[config.mk]
export PLATFORM = ihp-sg13g2
export DESIGN_NAME = imm_extend_unit
export DESIGN_NICKNAME = d
export VERILOG_FILES = /design/src/rtl/imm_extend_unit.sv
export SDC_FILE = /design/constraint.sdc
export NUM_CORES = 1
export LEC_CHECK = 0
export BUFFER_PORTS_ARGS = -buffer_cell sg13g2_buf_4
export CAP_MARGIN = 20
export CORE_ASPECT_RATIO = 0.75
export CORE_UTILIZATION = 45
export CTS_BUF_LIST = sg13g2_buf_4 sg13g2_buf_8 sg13g2_buf_16
export DETAILED_ROUTE_END_ITERATION = 16
export GPL_ROUTABILITY_DRIVEN = 0
export PLACE_DENSITY = 0.77
export SLEW_MARGIN = 30
export SYNTH_ARGS = -nofsm -noshare
export SYNTH_HDL_FRONTEND = slang
export SYNTH_SLANG_ARGS = --single-unit
[constraint.sdc]
create_clock -name clk -period 0.9 [get_ports clk]
set_input_delay 0 -clock clk [delete_from_list [all_inputs] [get_ports clk]]
set_output_delay 0 -clock clk [all_outputs]
set_load 0.05 [all_outputs]
[src/rtl/imm_extend_unit.sv]
// Immediate extension unit: sign/zero/shift-by-one extension plus a prefix
// register that concatenates a latched upper immediate with the next one.
module imm_extend_unit #(
  parameter int IMM_W  = 9,
  parameter int DATA_W = 16
) (
  input  logic              clk,
  input  logic              rst,
  input  logic              in_valid,
  output logic              in_ready,
  input  logic [IMM_W-1:0]  immed,
  input  logic [1:0]        mode,
  output logic              out_valid,
  input  logic              out_ready,
  output logic [DATA_W-1:0] ext_immed,
  output logic              out_prefixed,
  output logic              prefix_pending
);

  localparam logic [1:0] MODE_SIGN   = 2'b00;
  localparam logic [1:0] MODE_ZERO   = 2'b01;
  localparam logic [1:0] MODE_SHIFT1 = 2'b10;
  localparam logic [1:0] MODE_PREFIX = 2'b11;

  logic              out_valid_q, out_valid_d;
  logic [DATA_W-1:0] ext_immed_q, ext_immed_d;
  logic              out_prefixed_q, out_prefixed_d;
  logic              prefix_pending_q, prefix_pending_d;
  logic [IMM_W-1:0]  prefix_q, prefix_d;

  logic              accept;
  logic [DATA_W-1:0] sign_ext;
  logic [DATA_W-1:0] zero_ext;
  logic [DATA_W-1:0] shift_ext;
  logic [DATA_W-1:0] prefix_ext;

  // A slot opens whenever the output register is empty or being drained.
  assign in_ready   = !out_valid_q || out_ready;
  assign accept     = in_valid && in_ready;

  assign sign_ext   = {{(DATA_W-IMM_W){immed[IMM_W-1]}}, immed};
  assign zero_ext   = {{(DATA_W-IMM_W){1'b0}}, immed};
  assign shift_ext  = {sign_ext[DATA_W-2:0], 1'b0};
  assign prefix_ext = DATA_W'({prefix_q, immed});

  // Next-state for output register and prefix latch.
  always_comb begin
    out_valid_d      = out_valid_q && !out_ready;
    ext_immed_d      = ext_immed_q;
    out_prefixed_d   = out_prefixed_q;
    prefix_pending_d = prefix_pending_q;
    prefix_d         = prefix_q;
    if (accept) begin
      if (mode == MODE_PREFIX) begin
        prefix_d         = immed;
        prefix_pending_d = 1'b1;
      end else begin
        out_valid_d      = 1'b1;
        prefix_pending_d = 1'b0;
        if (prefix_pending_q) begin
          ext_immed_d    = prefix_ext;
          out_prefixed_d = 1'b1;
        end else begin
          out_prefixed_d = 1'b0;
          case (mode)
            MODE_SIGN:   ext_immed_d = sign_ext;
            MODE_ZERO:   ext_immed_d = zero_ext;
            MODE_SHIFT1: ext_immed_d = shift_ext;
            default:     ext_immed_d = ext_immed_q;
          endcase
        end
      end
    end else begin
      ext_immed_d = ext_immed_q;
    end
  end

  // State registers; reset discards any pending prefix or stalled result.
  always_ff @(posedge clk) begin
    if (rst) begin
      out_valid_q      <= 1'b0;
      ext_immed_q      <= {DATA_W{1'b0}};
      out_prefixed_q   <= 1'b0;
      prefix_pending_q <= 1'b0;
      prefix_q         <= {IMM_W{1'b0}};
    end else begin
      out_valid_q      <= out_valid_d;
      ext_immed_q      <= ext_immed_d;
      out_prefixed_q   <= out_prefixed_d;
      prefix_pending_q <= prefix_pending_d;
      prefix_q         <= prefix_d;
    end
  end

  assign out_valid      = out_valid_q;
  assign ext_immed      = ext_immed_q;
  assign out_prefixed   = out_prefixed_q;
  assign prefix_pending = prefix_pending_q;

endmodule

======== After elaboration in Yosys (flattened, before gate mapping) ========
Index checks and enable logic that the tools add are counted.
operators by class
  equality and inequality tests ........... 3
  bitwise operators ....................... 1
  multiplexer cells ....................... 6
  reduce and logical (&&, ||, !) cells .... 10
operators by type and width
  kind                number
  $pmux 16 s3         1
  $mux 16             1
  $eq 2x2->1 const B  2
  $mux 1              4
  $reduce_and 2->1    2
  $reduce_bool 4->1   1
  $reduce_and 3->1    1
  $eq 2x1->1 const B  1
  $logic_and 1x1->1   2
  $logic_not 1->1     2
  $logic_not 2->1     1
  $logic_or 1x1->1    1
  $not 1->1           1
word-level totals
  bits of input ports ..................... 15
  bits in registers ....................... 26
  word-level logic and storage cells ...... 25
  output and inout bits ................... 20

======== Depth between registers and ports, before layout ========
  depth in word-level cells ............... 4
  depth in mapped cells ................... 6
  mapped depth without buffers ............ 4

======== Least setup slack after synthesis ========
No wires, ideal clock.
  path type ............................... flip-flop to flip-flop
  start point ............................. register out_valid_q, in the netlist out_valid
  end point ............................... register prefix_q[3]
  setup slack ............................. -0.260 ns
  stages on the path, launching flop included .. 6
  data arrival time ....................... 1.043 ns
  path buffers ............................ 1
  setup time .............................. 0.117 ns
  path through ............................ dfrbpq_1 nand2b_2 nand4_1 buf_4 mux2_1 and2_1
on the way
  cells in the longest elaborated chain, start to end .. 4
RTL lines
  item                               RTL line  text
  start: declaration                 25        logic out_valid_q, out_valid_d;
  start signal: assignment           87        out_valid_q <= out_valid_d;
  $logic_not 1->1                    38        assign in_ready = !out_valid_q || out_ready;
  $logic_or 1x1->1                   38
  named net in_ready                 10        output logic in_ready,
  $logic_and 1x1->1                  39        assign accept = in_valid && in_ready;
  $reduce_and 2->1 (no source line)  -
  end signal: assignment             85        prefix_q <= {IMM_W{1'b0}};
  end signal: assignment             91        prefix_q <= prefix_d;
  end: declaration                   29        logic [IMM_W-1:0] prefix_q, prefix_d;
The timed path passes the listed nets, and every way through them passes these cells.
A chain may end at the register's enable or synchronous reset.

======== Worst setup path in the final report ========
  start point ............................. register out_valid_q, in the netlist out_valid
  end point ............................... register ext_immed_q[11], in the netlist ext_immed[11]
on the way
  cells in the longest elaborated chain, start to end .. 4
RTL lines
  item                               RTL line  text
  $logic_not 1->1                    38
  $logic_or 1x1->1                   38
  $logic_and 1x1->1                  39
  $reduce_and 3->1 (no source line)  -
  end signal: assignment             82        ext_immed_q <= {DATA_W{1'b0}};
  end signal: assignment             88        ext_immed_q <= ext_immed_d;
  end: declaration                   26        logic [DATA_W-1:0] ext_immed_q, ext_immed_d;
No other way between the ends.

==> results_tabular.tex <==
\begin{tabular}{lr}
\hline
Metric & Value \\
\hline
\multicolumn{2}{l}{\textbf{Run status}} \\
\quad Result of the run & finished clean \\
\multicolumn{2}{l}{\textbf{STA}} \\
\quad Worst-Margin Slew & 173 ps \\
\quad Finish-stage setup viols & 0 \\
\quad Post-route clock skew & between 6 and 7 ps \\
\quad Final worst-path cycle share & 0.934 \\
\quad Total negative slack & 0 ps \\
\quad Number of hold-slack violations in the final timing report & 0 \\
\quad Maximum clock frequency & 1.19 GHz \\
\quad Remaining max-slew budget at the tightest pin & 0.931 \\
\quad Number of slew-limit violations in the final report & 0 \\
\quad RSZ-0062 raised after global routing & true \\
\quad Pins over their fanout limit & 0 \\
\quad Final worst setup slack & 59.0 ps \\
\quad Minimum period implied by the final worst setup slack & 841 ps \\
\multicolumn{2}{l}{\textbf{Hold path}} \\
\quad Class of the tightest hold or removal check & in2reg \\
\multicolumn{2}{l}{\textbf{Die}} \\
\quad Initial core utilization & 0.467 \\
\quad Floorplan core area & 0.00502 mm2 \\
\quad I/O pin count & 35 \\
\quad Area of the die & approximately 0.012 mm2 \\
\quad Die outline width & 118 um \\
\quad Standard-cell rows & 16 \\
\quad Die boundary height & 97.6 um \\
\quad Tap cell count & 0 \\
\multicolumn{2}{l}{\textbf{Yosys}} \\
\quad Post-synthesis sequential area ratio & 0.543 \\
\quad Mean instance size in the synthesized netlist & 17.9 um2 \\
\quad Synthesized flop and latch total & 26 \\
\quad Netlist area before placement & 0.00235 mm2 \\
\quad Count of yosys warnings during synthesis & 1 \\
\quad Yosys cell types & 21 \\
\quad Number of instances in the synthesized netlist & 131 \\
\multicolumn{2}{l}{\textbf{Global route}} \\
\quad Global-route wire length before repair & 7440 um \\
\quad Maximum number of pins on one net before global-route repair & 9 \\
\quad Number of global-route vias before repair & 1151 \\
\quad GRT overflow & 0 \\
\quad Total track usage & 0.0589 \\
\quad Initial antenna violation count & 0 \\
\multicolumn{2}{l}{\textbf{Flow run}} \\
\quad Max-Cap Viols & 0 \\
\multicolumn{2}{l}{\textbf{Clock tree}} \\
\quad Number of buffers on the longest clock path & 2 \\
\quad H-Tree Level Count & 2 \\
\quad Num CTS Buffers & 5 \\
\quad Clk root buf & buf\_4 \\
\quad Clock net sink count & 26 \\
\quad TritonCTS clock tree & done \\
\quad Later-pin clock latency in the skew report & 200 ps \\
\quad Clock transition at the registers of the reported paths & 50 ps \\
\multicolumn{2}{l}{\textbf{Power}} \\
\quad Sequential power share & 0.651 \\
\quad Power Dens Cells & 800 mW/mm2 \\
\quad Switch Pwr & 0.000525 W \\
\quad Leakage component of the power & 135 nW \\
\quad Overall power of the completed layout & 0.00257 W \\
\quad Worst IR Drop VDD & 11400 uV \\
\quad Logic gate share of total power & 0.168 \\
\quad Internal Dissipation & about 0.0020 W \\
\quad Clock power frac & 0.181 \\
\quad Fraction of power spent switching nets & 0.204 \\
\multicolumn{2}{l}{\textbf{Final layout}} \\
\quad Share of final-layout standard cells stronger than drive strength 1 & 0.288 \\
\quad Count of nets after finishing & between 200 and 250 \\
\quad Cell area after layout & between 0.003 and 0.004 mm2 \\
\quad Area growth from synthesis to final layout & 37.0\% \\
\quad Antenna cell count & 0 \\
\multicolumn{2}{l}{\textbf{Placement}} \\
\quad Standard cell area after detailed placement & 0.00304 mm2 \\
\quad Detail Placement HPWL & about 3500 um \\
\quad Pre-CTS WS & -9.11 ps \\
\quad Count of buffers inserted at the top-level ports & 34 \\
\multicolumn{2}{l}{\textbf{Setup path}} \\
\quad Cell breakdown of the critical path & nand2b\_2 -> nand3\_1 -> buf\_2 -> nor3\_1 -> nor3\_1 \\
\quad Stage delay of the slowest cell on the critical path & between 150 and 200 ps \\
\quad CP Data Required Time & 980 ps \\
\quad CP Max Fanout & 7 \\
\quad Buffering stage count on the worst path with inverters included & 1 \\
\quad Worst EP arrival & roughly 920 ps \\
\quad Worst setup path class & reg2reg \\
\quad Setup crit start kind & flop \\
\quad Critical path's slowest cell & dfrbpq\_2 \\
\quad Cell type group with the largest total delay on the critical path & simple AND/OR/NAND/NOR gates \\
\quad Most prevalent standard cell on the critical path & nor3\_1 \\
\quad Type of destination of the critical path & flop \\
\multicolumn{2}{l}{\textbf{Route}} \\
\quad Routed WL & 4430 um \\
\quad Iter 0 DRT Violations & 35 \\
\quad Avg WL per Cell & 21.6 um \\
\quad Number of nets with antenna violations after routing & 0 \\
\quad DR pass1 iterations & 4 \\
\quad Remaining design rule violation count & 0 \\
\quad Post-DR vias/cell & about 5.2 \\
\quad Via total after detailed routing & 1069 \\
\hline
\end{tabular}
==> synth_stat cells (all sizes together) <==
cell / count / share of area
o21ai: 8 / 0.031
dfrbpq: 26 / 0.54
buf: 9 / 0.055
nand2b: 2 / 0.010
a21oi: 15 / 0.058
or3: 1 / 0.0054
nor4: 1 / 0.0046
nand3: 2 / 0.0077
nand4: 1 / 0.0046
and3: 1 / 0.0054
or2: 1 / 0.0039
inv: 10 / 0.023
tiehi: 1 / 0.0031
nand2: 5 / 0.015
nor2: 7 / 0.022
mux2: 13 / 0.10
and2: 13 / 0.050
nor3: 15 / 0.058
==> final cells by class <==
cell class,count,area (um2)
clock inverters,2,10.9
fillers,255,1810
repair buffers,51,700
clock buffers,5,72.6
inverters,10,54.4
flip-flops and latches,26,1280
tie cells,26,189
multi-input cells,85,914
==> kinds of logic after synthesis <==
logic type / Yosys count / share of synthesized area
AO/OA/AOI/OAI: 23 / 0.0889
buffers and inverters: 19 / 0.0781
flip-flops: 26 / 0.543
multiplexers: 13 / 0.100
other: 1 / 0.00309
AND/OR/NAND/NOR: 49 / 0.187
==> placed cells by master (no fill, tap or decap) <==
master / count
dlygate4sd3_1: 3
nand2_1: 5
nand2b_1: 1
a21oi_2: 1
o21ai_1: 8
buf_8: 2
nand3_1: 2
inv_1: 12
and2_1: 13
a21oi_1: 14
or2_1: 1
nand2b_2: 1
or3_1: 1
dfrbpq_1: 25
nand4_1: 1
nor4_1: 1
buf_2: 5
nor2_2: 7
dfrbpq_2: 1
mux2_1: 13
buf_1: 5
tiehi: 26
and3_2: 1
buf_4: 41
nor3_1: 15
==> worst reg2reg max path: stages, from the launching register on <==
cell	delay [ps]
dfrbpq_2	190
nand2b_2	50
nand3_1	100
buf_2	140
nor3_1	160
nor3_1	70
==> state kept, by name, summed over array words and instances (netlist names) <==
register,count
out_prefixed,1
ext_immed,16
prefix_pending,1
out_valid,1
prefix_q,7
==> power by group through the flow <==
| stage | registers [W] | clock network [W] | logic, W |
|---|---|---|---|
| 2_1_floorplan | 0.00179 | 0 | 0.000177 |
| 4_1_cts | 0.00167 | 0.000482 | 0.000425 |
| 3_5_place_dp | 0.00170 | 0 | 0.000414 |
| 6_report | 0.00168 | 0.000466 | 0.000432 |
| 5_1_grt | 0.00168 | 0.000531 | 0.000467 |
| 3_3_place_gp | 0.00169 | 0 | 0.000408 |
==> repair_timing <==
item	in CTS	in global routing
gates resized for setup	1	8
cloned	0	0
setup buffers	0	2
hold buffers	3	0
hold endpoints to repair	6	0
endpoints found under the setup margin	4	16
==> path summary, 6_finish.rpt <==
path	start	slack [ps]	cells after the start	end
max	out_valid	60	5	ext_immed[11]
min	immed[8]	20	3	ext_immed[8]
max reg2reg	out_valid	60	5	ext_immed[11]
min reg2reg	out_prefixed	300	2	out_prefixed
==> per-stage QoR <==
stage | hold slack (ps) | cells | util
3_3_place_gp | 168 | 193 | 0.605
3_5_place_dp | 169 | 193 | 0.605
2_1_floorplan | 58.1 | 156 | -
5_1_grt | 24.3 | 205 | 0.641
6_report | 21.6 | 205 | 0.641
4_1_cts | 9.76 | 203 | 0.632
==> per-layer routing <==
layer	vias to the layer above	wire length, um	track usage	share of wire
Metal1	579	-	-	-
Metal2	475	2260	0.140	0.51
Metal3	15	2080	0.0982	0.47
Metal4	0	90	0.00295	0.020
Metal5	-	0	0	0
No activity file was read; power rests on OpenSTA's default activity.
